**src/rtl/sync_fifo_pkg.sv**
```systemverilog
// Shared defaults and read-mode encoding for the single-clock FIFO.
package sync_fifo_pkg;

   // Default geometry.
   localparam int DEF_DATA_WIDTH        = 32;
   localparam int DEF_ADDR_WIDTH        = 3;
   localparam int DEF_ALMOST_FULL_LEVEL = 6;

   // Read-mode encoding.
   localparam int SHOW_AHEAD_OFF = 0;   // q updates on the edge after rdreq
   localparam int SHOW_AHEAD_ON  = 1;   // head word presented without rdreq

endpackage

```
**src/rtl/sync_fifo_dp_ram.sv**
```systemverilog
// Simple dual-port RAM: synchronous write port, registered read port.
// The q register clears on aclr; the storage array itself is never reset.
module dp_ram #(
   parameter int DATA_WIDTH = 32,
   parameter int ADDR_WIDTH = 3
) (
   input  logic                  wrclock,
   input  logic                  rdclock,
   input  logic                  aclr,
   input  logic [DATA_WIDTH-1:0] data,
   input  logic [ADDR_WIDTH-1:0] wraddress,
   input  logic                  wren,
   input  logic [ADDR_WIDTH-1:0] rdaddress,
   input  logic                  rden,
   output logic [DATA_WIDTH-1:0] q
);

   logic [DATA_WIDTH-1:0] mem [2**ADDR_WIDTH];

   // Write port: store the word at wraddress when wren is high.
   always_ff @(posedge wrclock) begin
      if (wren) mem[wraddress] <= data;
   end

   // Read port: capture the addressed word when rden is high, hold otherwise.
   always_ff @(posedge rdclock or posedge aclr) begin
      if (aclr)      q <= '0;
      else if (rden) q <= mem[rdaddress];
   end

endmodule

```
**src/rtl/sync_fifo.sv**
```systemverilog
// Single-clock FIFO with occupancy count, almost-full threshold, sticky
// overflow/underflow flags and a selectable normal or show-ahead read port.
module sync_fifo
   import sync_fifo_pkg::*;
#(
   parameter int DATA_WIDTH        = DEF_DATA_WIDTH,
   parameter int ADDR_WIDTH        = DEF_ADDR_WIDTH,
   parameter int ALMOST_FULL_LEVEL = DEF_ALMOST_FULL_LEVEL,
   parameter int SHOW_AHEAD        = SHOW_AHEAD_OFF
) (
   input  logic                  clk,
   input  logic                  rst,
   input  logic [DATA_WIDTH-1:0] data,
   input  logic                  wrreq,
   input  logic                  rdreq,
   output logic [DATA_WIDTH-1:0] q,
   output logic                  empty,
   output logic                  full,
   output logic                  almost_full,
   output logic [ADDR_WIDTH:0]   usedw,
   output logic                  overflow,
   output logic                  underflow
);

   localparam logic [ADDR_WIDTH:0] DEPTH_W = {1'b1, {ADDR_WIDTH{1'b0}}};
   localparam logic [ADDR_WIDTH:0] AF_W    = (ADDR_WIDTH+1)'(ALMOST_FULL_LEVEL);

   // Pointers carry a wrap bit and roll over modulo 2*DEPTH. rd_ptr is the
   // RAM fetch pointer: in show-ahead mode it runs ahead of the pop point by
   // the words held in the prefetch stages, so occupancy is tracked in usedw.
   logic [ADDR_WIDTH:0]   wr_ptr, rd_ptr;
   logic                  wr_acc;    // write accepted this cycle
   logic                  pop;       // read accepted this cycle
   logic                  fetch;     // RAM read issued this cycle
   logic [DATA_WIDTH-1:0] ram_q;

   // full/almost_full come from the registered count. With usedw == DEPTH the
   // RAM never holds more than DEPTH unfetched words, so no slot is overwritten.
   assign full        = (usedw == DEPTH_W);
   assign almost_full = (usedw >= AF_W);
   assign wr_acc      = wrreq & ~full;
   assign pop         = rdreq & ~empty;

   dp_ram #(
      .DATA_WIDTH (DATA_WIDTH),
      .ADDR_WIDTH (ADDR_WIDTH)
   ) u_ram (
      .wrclock   (clk),
      .rdclock   (clk),
      .aclr      (1'b0),
      .data      (data),
      .wraddress (wr_ptr[ADDR_WIDTH-1:0]),
      .wren      (wrreq & ~full),
      .rdaddress (rd_ptr[ADDR_WIDTH-1:0]),
      .rden      (fetch),
      .q         (ram_q)
   );

   // Pointer and occupancy bookkeeping; a simultaneous write and pop leave usedw unchanged.
   always_ff @(posedge clk) begin
      if (rst) begin
         wr_ptr <= '0;
         rd_ptr <= '0;
         usedw  <= '0;
      end else begin
         if (wr_acc) wr_ptr <= wr_ptr + 1'b1;
         if (fetch)  rd_ptr <= rd_ptr + 1'b1;
         case ({wr_acc, pop})
            2'b10:   usedw <= usedw + 1'b1;
            2'b01:   usedw <= usedw - 1'b1;
            default: usedw <= usedw;
         endcase
      end
   end

   // Sticky error flags: set on any dropped request, cleared only by reset.
   always_ff @(posedge clk) begin
      if (rst) begin
         overflow  <= 1'b0;
         underflow <= 1'b0;
      end else begin
         if (wrreq & full)  overflow  <= 1'b1;
         if (rdreq & empty) underflow <= 1'b1;
      end
   end

   if (SHOW_AHEAD == SHOW_AHEAD_OFF) begin : g_normal
      // The RAM read register is the output register. It is not reset, so q
      // is masked to zero until the first pop after reset.
      logic q_vld;

      assign fetch = pop;
      assign empty = (usedw == '0);
      assign q     = q_vld ? ram_q : '0;

      // Remember whether ram_q has been loaded since reset.
      always_ff @(posedge clk) begin
         if (rst)      q_vld <= 1'b0;
         else if (pop) q_vld <= 1'b1;
      end

   end else begin : g_show_ahead
      // Two-stage prefetch: stage 1 is the RAM read register (ram_q), stage 2
      // is q_reg. A word written into an empty FIFO is fetched one edge later
      // and lands in q_reg the edge after that. With both stages full a pop
      // moves stage 1 forward and refetches in the same cycle, sustaining one
      // read per clock.
      logic                  s1_vld, s2_vld;
      logic                  load;      // stage 1 -> stage 2 transfer
      logic                  ram_has;   // unfetched words remain in RAM
      logic [DATA_WIDTH-1:0] q_reg;

      assign ram_has = (rd_ptr != wr_ptr);
      assign load    = s1_vld & (~s2_vld | pop);
      assign fetch   = ram_has & (~s1_vld | load);
      assign empty   = ~s2_vld;
      assign q       = q_reg;

      // Prefetch stage valids and the show-ahead output register.
      always_ff @(posedge clk) begin
         if (rst) begin
            s1_vld <= 1'b0;
            s2_vld <= 1'b0;
            q_reg  <= '0;
         end else begin
            s1_vld <= fetch | (s1_vld & ~load);
            if (load) begin
               s2_vld <= 1'b1;
               q_reg  <= ram_q;
            end else if (pop) begin
               s2_vld <= 1'b0;
            end
         end
      end
   end

endmodule

```
**config.mk**
```make
export PLATFORM = asap7
export DESIGN_NAME = sync_fifo
export DESIGN_NICKNAME = d
export VERILOG_FILES = /design/src/rtl/sync_fifo_pkg.sv /design/src/rtl/sync_fifo_dp_ram.sv /design/src/rtl/sync_fifo.sv
export SDC_FILE = /design/constraint.sdc
export NUM_CORES = 1
export LEC_CHECK = 0
export ABC_AREA = 1
export BUFFER_PORTS_ARGS = -buffer_cell BUFx2_ASAP7_75t_R
export CORE_AREA = 0.5 0.5 23.6 29.5
export CORNER = TC
export DETAILED_ROUTE_END_ITERATION = 8
export DIE_AREA = 0 0 24.1 30
export SLEW_MARGIN = 15
export SYNTH_ARGS = -nofsm -noshare
export SYNTH_HDL_FRONTEND = slang
export SYNTH_SLANG_ARGS = --single-unit
export TNS_END_PERCENT = 10
```
**constraint.sdc**
```tcl
# times in ps, capacitances in fF
create_clock -name clk -period 541 [get_ports clk]
set_clock_uncertainty 10 [all_clocks]
set_input_delay 135.25 -clock clk [delete_from_list [all_inputs] [get_ports clk]]
set_output_delay 135.25 -clock clk [all_outputs]
set_load 5 [all_outputs]
```
# Word-level counts from Yosys, hierarchy flattened
# Memories as Yosys holds them, arrays and structs flattened. A register that Yosys moved wholly into a read port is not among the register bits.
# Cells that the tools add are included.
dict set report word_totals {
  inputBits 36
  ram_bits 256
  mem_count 1
  romBits 0
  latch_bits 0
  reg_bits 15
}
# name depth width rd rd_ports_with_merged_regs wr line
set mem_list {}
lappend mem_list {u_ram.mem 8 32 1 1 1 sync_fifo_dp_ram.sv:18} ;# logic [DATA_WIDTH-1:0] mem [2**ADDR_WIDTH];
dict set report op_classes {
  order_cmp 1
  shift 0
  div_mod_pow 0
  n_mul 0
  bitwise_logic 6
  reduce_logical 2
  eq_ne 3
  addsub 4
  mux 4
}
# operator count
set ops {}
lappend ops {{32-bit 2-to-1 mux} 1}
lappend ops {{4-bit by 1-bit adder with 4-bit output, second input constant} 3}
lappend ops {{4-bit one-hot mux with 2 select lines} 1}
lappend ops {{1-bit AND} 4}
lappend ops {{4-bit == test, second input constant} 1}
lappend ops {{4-bit by 3-bit greater-or-equal comparator with 1-bit output, second input constant} 1}
lappend ops {{4-bit logical NOT} 1}
lappend ops {{4-bit by 1-bit subtractor with 4-bit output, second input constant} 1}
lappend ops {{2-bit by 1-bit == test with 1-bit output, second input constant} 1}
lappend ops {{2-bit == test, second input constant} 1}
lappend ops {{1-bit 2-to-1 mux} 2}
lappend ops {{1-bit NOT} 2}
lappend ops {{2-bit nonzero test} 1}

# Depth between registers and ports, before layout
# Gate-level depths: netlist of run 1.
dict set report logic_depth {
  word_depth 5
  ltp_mapped 11
  ltp_nobuf 11
}

# Modules after synthesis
# From an unflattened synthesis of run 1, not the netlist that was laid out.
dict set report hier_totals {
  hier_cells 1701
  hier_area_um2 226.704
}
# module instances cells_each seq_area_each_um2 area_each_um2
set modules_own_cells {}
lappend modules_own_cells {dp_ram 1 1579 86.780 212.810}
lappend modules_own_cells {sync_fifo 1 122 3.791 13.895}

# Least setup slack after synthesis of run 1
# No wires, ideal clock.
dict set report synth_timing {
  path_kind {input to register}
  from {in rdreq}
  to {reg usedw[2]}
  t_arrival_ps 319.6
  cell_stages 10
  setup_slack_ps 190.9
  setup_ps 20.5
  path_cell_list {INVx1 AOI21x1 NAND2x1 INVx1 FAx1 XOR2x2 INVx1 NOR2x1 AOI21x1 AOI21x1}
}
dict set report synth_between {
  elab_chain_cells 3
}
# item line
set synth_lines {}
lappend synth_lines {{start, declared} sync_fifo.sv:15} ;# input logic rdreq,
lappend synth_lines {{1-bit AND *} sync_fifo.sv:42} ;# assign pop = rdreq & ~empty;
lappend synth_lines {{2-bit by 1-bit == test with 1-bit output or 2-bit == test (tied branches)} sync_fifo.sv:68} ;# case ({wr_acc, pop})
lappend synth_lines {{4-bit one-hot mux with 2 select lines or 2-bit nonzero test (tied branches)} --}
lappend synth_lines {{end signal, assigned} sync_fifo.sv:69} ;# 2'b10: usedw <= usedw + 1'b1;
lappend synth_lines {{end signal, assigned} sync_fifo.sv:70} ;# 2'b01: usedw <= usedw - 1'b1;
lappend synth_lines {{end signal, assigned} sync_fifo.sv:71} ;# default: usedw <= usedw;
lappend synth_lines {{end, declared} sync_fifo.sv:20} ;# output logic [ADDR_WIDTH:0] usedw,
# Mark *: on every way between the ends. The rest lies on a longest branch, timed or not.
# A chain may end at the register's enable or synchronous reset.

# Final worst setup path of run 1
dict set report layout_timing {
  from {reg g_normal.q_vld}
  to {out q[8]}
}
dict set report layout_between {
  elab_chain_cells 1
}
# item line
set layout_lines {}
lappend layout_lines {{start, declared} sync_fifo.sv:90} ;# logic q_vld;
lappend layout_lines {{start signal, assigned} sync_fifo.sv:98} ;# if (rst) q_vld <= 1'b0;
lappend layout_lines {{start signal, assigned} sync_fifo.sv:99} ;# else if (pop) q_vld <= 1'b1;
lappend layout_lines {{32-bit 2-to-1 mux} sync_fifo.sv:94} ;# assign q = q_vld ? ram_q : '0;
lappend layout_lines {{end, declared} sync_fifo.sv:16} ;# output logic [DATA_WIDTH-1:0] q,
# Every way passes these cells.

==> flow_summary_export.csv, run 1 <==
group,metric,value,unit
status,status,"finished, final reports clean",
sta,tns,0,ps
floorplanning,die_w,24.1,microns
setup_path,worst_ep_arrival_time,324,ps
placed_design,numPortBuffers,76,
yosys,synthDistinctLibCells,25,
yosys,avgSynthCellArea,0.130,sq um
yosys,ys_ff_latch,301,
clock_network,cts_tree,"built",
sta,maxSlewViolCount,0,
setup_path,critical_path_required,396,ps
grt,track_usage,0.0684,
yosys,ys_seq_area_frac,0.445,
routing,drt_iter0_drc,167,
setup_path,critPathKind,"reg2out",
routing,final_antenna_net_count,0,
yosys,yosysTopAreaCell,"DFFHQNx1",
clock_network,cts.clk_slew.worst_paths,19,ps
floorplanning,dieArea,723,sq um
clock_network,cts_setup_buffers,0,
power_and_ir_drop,ir_drop,2860,uV
routing,drc,0,
final_layout,largest_reg_flops,256,
setup_path,critPathMaxFanout,25,
setup_path,worst_setup_path_start_kind,"flop",
yosys,synthFlopType,"DFFHQNx1",
yosys,synth-simple-area-share,0.232,
floorplanning,die_y,30,microns
clock_network,root_buffer,"BUFx8",
run,drv_cap,0,
setup_path,end_kind,"output port",
routing,drt-pass1-iter-count,3,
worst_hold_path,hp-class,"in2reg",
clock_network,cts_sinks,301,
floorplanning,coreArea,666,sq um
floorplanning,rows,107,
sta,finalSetupViolCount,0,
yosys,synth.most_common_cell,"DFFHQNx1",
sta,rsz0062_at_grt,"no",
yosys,async_flop_share,0,
yosys,synth_top_area_share,0.445,
yosys,synth_fa_ha_area_frac,0.00103,
clock_network,numCtsBuffers,17,
routing,route.vias.total,12700,
routing,via_per_inst,7.19,
floorplanning,start_util,0.296,
sta,final_hold_viol_count,0,
yosys,synth_common_cells,"301 x DFFHQNx1, 257 x OA21x2, 192 x NAND2x1",
clock_network,clkLatencyLatePin,87,ps
yosys,synthXorXnorAreaFrac,0.000812,
sta,max_freq,2.13,GHz
final_layout,area_growth_syn_to_layout,6.62,%
final_layout,n_antenna_cell,0,
placed_design,gp_congestion,0.526,
clock_network,cts.path.max_buffers,3,
sta,slew-limit-headroom,0.292,
grt,grt_pass1_wl,6360,microns
yosys,synth_area_leaders,"DFFHQNx1 44%, OA21x2 13%, NAND2x1 8.5%, NOR2x1 7.5%, AO21x1 6.6%",
power_and_ir_drop,p_per_area,11400,nW/um^2
floorplanning,ios,77,
yosys,synth_comb_area_leader,"compound AO/OA/AOI/OAI gates",
yosys,yosysWarnings,1,
yosys,synth_cells,1517,
yosys,synth-compound-area-share,0.258,
grt,grt_pass1_vias,12000,
yosys,synth_area,197,sq um
final_layout,fin_cells,1760,
sta,min_period,469,ps
final_layout,nets,1573,
final_layout,fillers,3057,
routing,drt_wl_total,4120,microns
placed_design,dp_hpwl,2460,microns
clock_network,cts_hold_buf,0,
yosys,synthesis.nets,1554,
sta,fin_crit_sh,0.867,
placed_design,dpl.cell_count,1731,
final_layout,drive_above_1_share,0.295,
clock_network,cts_resized,0,
grt,grt_overflow,0,
routing,wl_per_cell,2.34,microns
grt,grt_max_degree,93,
power_and_ir_drop,power.leakage,193,nW
clock_network,htree_levels,1,
sta,tightestPinTransition,226,ps
-- routing by layer --
layer	GRT usage	wire, microns	vias up
M1	-	-	5020
M2	0.154	1670	7113
M3	0.151	2130	452
M4	0.0115	244	77
M5	0.0119	75	0
M6	0	0	0
M7	0	0	-
-- path summary, 6_finish.rpt --
path	start	end	slack (ps)	cells past startpoint
setup reg to reg	usedw[2]$_SDFFE_PP0P_	u_ram.mem[0][13]$_DFFE_PP_	161	7
hold reg to reg	u_ram.mem[1][4]$_DFFE_PP_	u_ram.mem[1][4]$_DFFE_PP_	55	2
hold / removal	rst	g_normal.q_vld$_SDFFE_PP0P_	53	2
setup / recovery	g_normal.q_vld$_SDFFE_PP0P_	q[8]	72	3
-- area by class of cell --
type | instances | area (sq um) | share of cell area
clock inverter | 4 | 0.642 | 0.00305
tap | 214 | 6.24 | 0.0296
inverter | 89 | 4.02 | 0.0191
clock buffer | 25 | 6.04 | 0.0287
timing repair buffer | 102 | 8.51 | 0.0404
sequential | 301 | 87.8 | 0.417
multi-input combinational | 1025 | 97.2 | 0.462
-- cell families (layout without fill, tap and decap cells) --
logic type / count (synthesis) / after routing
adder cells (fa/ha/maj): 1 / 1
flip-flops: 301 / 301
AO/OA/AOI/OAI: 507 / 507
buffers and inverters: 191 / 220
AND/OR/NAND/NOR: 516 / 516
XOR/XNOR: 1 / 1
-- power by group --
group	total, mW	switching, mW	internal, mW
Sequential	1.13	0.135	0.994
Combinational	0.804	0.394	0.410
Clock	0.465	0.231	0.235
-- metrics by stage --
stage	hold WS (ps)	setup WS (ps)	instance area (sq um)	total power [mW]	utilization
global route	52.5	52.5	211	2.48	0.316
CTS	52.5	59.1	211	2.41	0.316
detailed placement	54.4	121	204	1.96	0.306
floorplan	53.3	191	197	1.85	-
global placement	54.4	122	204	1.95	0.306
finish	53.2	71.8	211	2.40	0.316
-- worst max-delay path: stages, from the launching register on --
cell      delay (ps)
DFFHQNx2         126
BUFx3             55
NOR2x1            18
BUFx2             30
-- cell usage in the layout (no fill, tap or decap), types with 6 or more instances in the layout --
| master | n |
|---|---|
| AND3x1 | 43 |
| AO21x1 | 149 |
| AO21x2 | 10 |
| AOI21x1 | 17 |
| BUFx16f | 14 |
| BUFx2 | 78 |
| BUFx3 | 17 |
| BUFx6f | 6 |
| DFFHQNx1 | 298 |
| INVx1 | 84 |
| NAND2x1 | 192 |
| NAND2x2 | 8 |
| NOR2x1 | 169 |
| OA21x2 | 257 |
| OAI21x1 | 73 |
| OR2x2 | 33 |
| OR3x1 | 61 |
Note: power is estimated with default switching activity, not from simulation.
==> inputs of run 2 (changes only) <==
Settings changed: CORE_AREA 0.5 0.5 23.6 29.5 to 0.5 0.5 17.6 22, DIE_AREA 0 0 24.1 30 to 0 0 18.1 22.5, GPL_TIMING_DRIVEN from default to 0, PLACE_DENSITY from default to 0.74.
==> flow_summary_export.csv, run 2 (synthesized netlist as in run 1, its figures left out) <==
group,metric,value,unit
grt,use_m4,0.0224,
sta,fin_crit_sh,0.792,
clock_network,cts_tree,"built",
final_layout,largest_reg_flops,256,
setup_path,critPathMaxFanout,10,
setup_path,worst_ep_arrival_time,283,ps
setup_path,critPathKind,"reg2out",
routing,wl_per_cell,2.66,microns
floorplanning,dieArea,407,sq um
grt,m2_usage,0.311,
clock_network,root_buffer,"BUFx8",
worst_hold_path,min_from,"u_ram.mem[4][22]$_DFFE_PP_",
grt,grt_pass1_wl,6900,microns
worst_hold_path,hp-class,"reg2reg",
setup_path,worstRegToRegCells,7,
floorplanning,start_util,0.544,
final_layout,drive_above_1_share,0.324,
setup_path,r2r_start,"usedw[2]$_SDFFE_PP0P_",
sta,slew-limit-headroom,0.657,
setup_path,end_kind,"output port",
clock_network,cts_hold_buf,0,
grt,use_m3,0.312,
routing,via_per_inst,7.74,
placed_design,dp_hpwl,3230,microns
final_layout,fillers,1960,
sta,max_freq,2.33,GHz
routing,final_antenna_net_count,0,
floorplanning,coreArea,363,sq um
worst_hold_path,hold_path_depth,2,
sta,tns,0,ps
final_layout,layout_commonest_cell,"DFFHQNx1",
clock_network,htree_levels,1,
floorplanning,die_y,22.5,microns
clock_network,clkLatencyLatePin,86,ps
grt,track_usage,0.139,
run,drv_cap,0,
placed_design,numPortBuffers,76,
sta,rsz0062_at_grt,"no",
floorplanning,rows,79,
status,status,"finished, final reports clean",
routing,drt_iter0_drc,291,
placed_design,gp_congestion,0.587,
floorplanning,ios,77,
setup_path,critical_path_required,396,ps
grt,grt_overflow,0,
final_layout,nets,1649,
placed_design,dpl_worst_slack,145,ps
power_and_ir_drop,power.leakage,203,nW
routing,route.vias.total,13800,
clock_network,cts_sinks,301,
setup_path,crit_start,"g_normal.q_vld$_SDFFE_PP0P_",
setup_path,r2r_slack,187,ps
clock_network,cts.path.max_buffers,3,
clock_network,numCtsBuffers,17,
grt,grt_max_degree,26,
grt,busiest_layer,"M3",
sta,layout_setup_ws,113,ps
routing,drt-pass1-iter-count,4,
final_layout,most-common-layout-cells,"301 x DFFHQNx1, 257 x OA21x2, 192 x NAND2x1",
power_and_ir_drop,ir_drop,3830,uV
routing,drt_wl_total,4740,microns
setup_path,rr_endpoint,"u_ram.q[27]$_DFFE_PP_",
setup_path,worst_setup_path_start_kind,"flop",
sta,maxSlewViolCount,0,
routing,drc,0,
worst_hold_path,min_delay_worst_endpoint,"u_ram.mem[4][22]$_DFFE_PP_",
grt,grt_pass1_vias,12300,
clock_network,cts.clk_slew.worst_paths,22,ps
sta,min_period,428,ps
sta,final_hold_viol_count,0,
floorplanning,die_w,18.1,microns
sta,tightestPinTransition,110,ps
clock_network,cts_setup_buffers,0,
power_and_ir_drop,p_per_area,11500,nW/um^2
sta,finalSetupViolCount,0,
final_layout,n_antenna_cell,0,
final_layout,area_growth_syn_to_layout,8.83,%
clock_network,cts_resized,0,
[run 2: worst max-delay path, cell delays in order, from the launching register on]
cell and delay [ps]:
DFFHQNx1 50, BUFx2 33, BUFx2 51, NOR2x1 23
BUFx2 32
[run 2: metrics by stage]
stage | area [sq um] | total power, mW | std cells | hold slack, ps | util
floorplan | 197 | 1.85 | 1517 | 53.3 | -
global route | 215 | 2.53 | 1780 | 55.7 | 0.592
CTS | 215 | 2.47 | 1780 | 54.6 | 0.592
finish | 215 | 2.47 | 1780 | 54.6 | 0.592
global placement | 208 | 1.98 | 1751 | 54.4 | 0.572
detailed placement | 208 | 1.98 | 1751 | 54.4 | 0.572
[run 2: per-layer routing]
metal | wire length (microns) | up-vias
M1 | - | 5172
M5 | 135 | 2
M7 | 0 | -
M3 | 2470 | 779
M4 | 396 | 112
M6 | 0 | 0
M2 | 1740 | 7718
[run 2: report_power, final]
group / switching [mW] / internal (mW) / leakage [nW]
clock: 0.232 / 0.268 / 10.8
combinational: 0.428 / 0.420 / 125
sequential: 0.126 / 0.993 / 66.9
[run 2: layout make-up]
type,count,area [sq um],area share
Multi-Input combinational cell,1025,97.2,0.453
Sequential cell,301,87.8,0.408
Inverter,89,3.98,0.0185
Tap cell,158,4.61,0.0214
Timing Repair Buffer,76,5.54,0.0258
Clock inverter,1,0.350,0.00163
Buffer,102,8.46,0.0394
Clock buffer,28,6.94,0.0323
[run 2: how the worst max path moves through the flow]
| stage | end | slack [ps] | cells after the start |
|---|---|---|---|
| 6_report | q[15] | 113 | 4 |
| 5_1_grt | q[25] | 105 | 4 |
| 4_1_cts | q[21] | 113 | 4 |
| 3_5_place_dp | u_ram.mem[2][11]$_DFFE_PP_ | 145 | 7 |
| 3_3_place_gp | u_ram.mem[2][12]$_DFFE_PP_ | 147 | 7 |
| 2_1_floorplan | usedw[2]$_SDFFE_PP0P_ | 191 | 10 |
==> inputs of run 3 (changes only) <==
Settings changed: PLACE_DENSITY 0.74 to 0.77.
Clock period 541 ps to 360 ps, I/O delays scaled along.
==> flow_summary_export.csv, run 3 (synthesized netlist as in run 1, its figures left out) <==
group,metric,value,unit
routing,m3WireLength,2470,microns
final_layout,n_antenna_cell,0,
clock_network,numCtsBuffers,17,
sta,slew-limit-headroom,0.655,
placed_design,dpl_worst_slack,4.28,ps
placed_design,dpl.cell_count,1751,
sta,layout_setup_ws,7.53,ps
setup_path,worst_ep_arrival_time,252,ps
routing,m2Wirelength,1680,microns
floorplanning,ios,77,
routing,drt-pass1-iter-count,4,
final_layout,fillers,1917,
setup_path,critPathKind,"reg2out",
sta,tns,0,ps
floorplanning,dieArea,407,sq um
final_layout,drive_above_1_share,0.325,
final_layout,largest_reg_flops,256,
sta,finalSetupViolCount,0,
power_and_ir_drop,p_per_area,17400,nW/um^2
floorplanning,coreArea,363,sq um
worst_hold_path,hp-class,"in2reg",
run,drv_cap,0,
setup_path,endpoint,"q[11]",
setup_path,critPathMaxFanout,10,
clock_network,root_buffer,"BUFx8",
clock_network,cts_tree,"built",
setup_path,rr_endpoint,"u_ram.q[19]$_DFFE_PP_",
final_layout,area_growth_syn_to_layout,9.16,%
routing,wl_per_cell,2.65,microns
setup_path,worst_setup_path_start_kind,"flop",
grt,grt_max_degree,27,
setup_path,crit_chain,"BUFx4f > BUFx6f > NOR2x1 > BUFx2",
setup_path,critical_path_required,260,ps
clock_network,cts.clk_slew.worst_paths,19,ps
sta,min_period,352,ps
routing,drc,0,
sta,final_hold_viol_count,0,
setup_path,end_kind,"output port",
floorplanning,die_w,18.1,microns
sta,maxSlewViolCount,0,
sta,rsz0062_at_grt,"yes",
grt,grt_overflow,0,
placed_design,numPortBuffers,76,
floorplanning,die_y,22.5,microns
sta,max_freq,2.84,GHz
final_layout,most-common-layout-cells,"300 x DFFHQNx1, 257 x OA21x2, 192 x NAND2x1",
sta,fin_crit_sh,0.979,
sta,tightestPinTransition,110,ps
routing,via_per_inst,7.68,
setup_path,crit_start,"g_normal.q_vld$_SDFFE_PP0P_",
setup_path,max_stage_delay,54,ps
routing,drt_iter0_drc,228,
grt,track_usage,0.140,
floorplanning,rows,79,
power_and_ir_drop,power.leakage,205,nW
setup_path,r2r_start,"usedw[2]$_SDFFE_PP0P_",
status,status,"finished, final reports clean",
clock_network,cts_setup_buffers,0,
final_layout,nets,1649,
placed_design,gp_congestion,0.592,
setup_path,cp_slowest_cell,"DFFHQNx1",
clock_network,clkLatencyLatePin,89,ps
routing,routed-wl-m4,411,microns
clock_network,cts.path.max_buffers,3,
grt,grt_pass1_wl,6980,microns
setup_path,r2r_slack,12,ps
routing,drt_wl_total,4720,microns
final_layout,postLayoutCellArea,216,sq um
grt,grt_pass1_vias,12600,
clock_network,htree_levels,1,
power_and_ir_drop,ir_drop,6710,uV
routing,route.vias.total,13700,
routing,final_antenna_net_count,0,
floorplanning,start_util,0.544,
clock_network,cts_sinks,301,
setup_path,worstRegToRegCells,7,
placed_design,placed_cell_area,208,sq um
final_layout,layout_commonest_cell,"DFFHQNx1",
placed_design,dp_hpwl,3220,microns
final_layout,fin_cells,1781,
[run 3: final cells by class]
cell class	instances	area, sq um	share of cell area
Sequential cell	301	87.8	0.407
Inverter	89	3.98	0.0185
Tap cell	158	4.61	0.0214
Buffer	102	8.84	0.0410
Clock buffer	27	7.10	0.0329
Timing Repair Buffer	76	5.54	0.0257
Multi-Input combinational cell	1025	97.2	0.451
Clock inverter	3	0.437	0.00203
[run 3: through the flow]
stage | power, mW | hold slack [ps] | util
floorplan | 2.79 | 53.3 | -
global placement | 2.97 | 54.4 | 0.572
detailed placement | 2.98 | 54.4 | 0.572
CTS | 3.74 | 8.80 | 0.593
global route | 3.84 | 3.39 | 0.594
finish | 3.75 | 10.3 | 0.594
[run 3: how the worst min path moves through the flow]
| stage | start | end | slack, ps | cells past startpoint |
|---|---|---|---|---|
| after detailed placement | u_ram.mem[5][24]$_DFFE_PP_ | u_ram.mem[5][24]$_DFFE_PP_ | 54 | 2 |
| final | rst | g_normal.q_vld$_SDFFE_PP0P_ | 10 | 2 |
| after global placement | u_ram.mem[5][27]$_DFFE_PP_ | u_ram.mem[5][27]$_DFFE_PP_ | 54 | 2 |
| after CTS | rst | usedw[2]$_SDFFE_PP0P_ | 9 | 2 |
| after floorplan | u_ram.mem[1][0]$_DFFE_PP_ | u_ram.mem[1][0]$_DFFE_PP_ | 53 | 2 |
| after global routing | rst | usedw[2]$_SDFFE_PP0P_ | 3 | 2 |
[run 3: per-layer routing]
| metal | vias to the layer above | GRT usage | part of all wire |
|---|---|---|---|
| M1 | 5173 | - | - |
| M2 | 7608 | 0.313 | 0.36 |
| M3 | 786 | 0.311 | 0.52 |
| M4 | 113 | 0.0201 | 0.087 |
| M5 | 0 | 0.0340 | 0.034 |
| M6 | 0 | 0 | 0 |
| M7 | - | 0 | 0 |
[run 3: critical path, delay by kind of cell (launching register included)]
kind                   cells  cell delay, ps
buffers and inverters      3              83
DFF                        1              54
and+or+nand+nor            1              15
[run 3: where the power goes]
part / internal (mW) / total [mW] / switching (mW)
sequential: 1.49 / 1.68 / 0.190
clock: 0.422 / 0.782 / 0.360
combinational: 0.638 / 1.28 / 0.644
[run 3: what timing repair did]
action / 4_1_cts / 5_1_grt
cloned: 0 / 0
endpoints found under the setup margin: 29 / 27
gates resized for setup: 9 / 4
hold buffers: 0 / 0
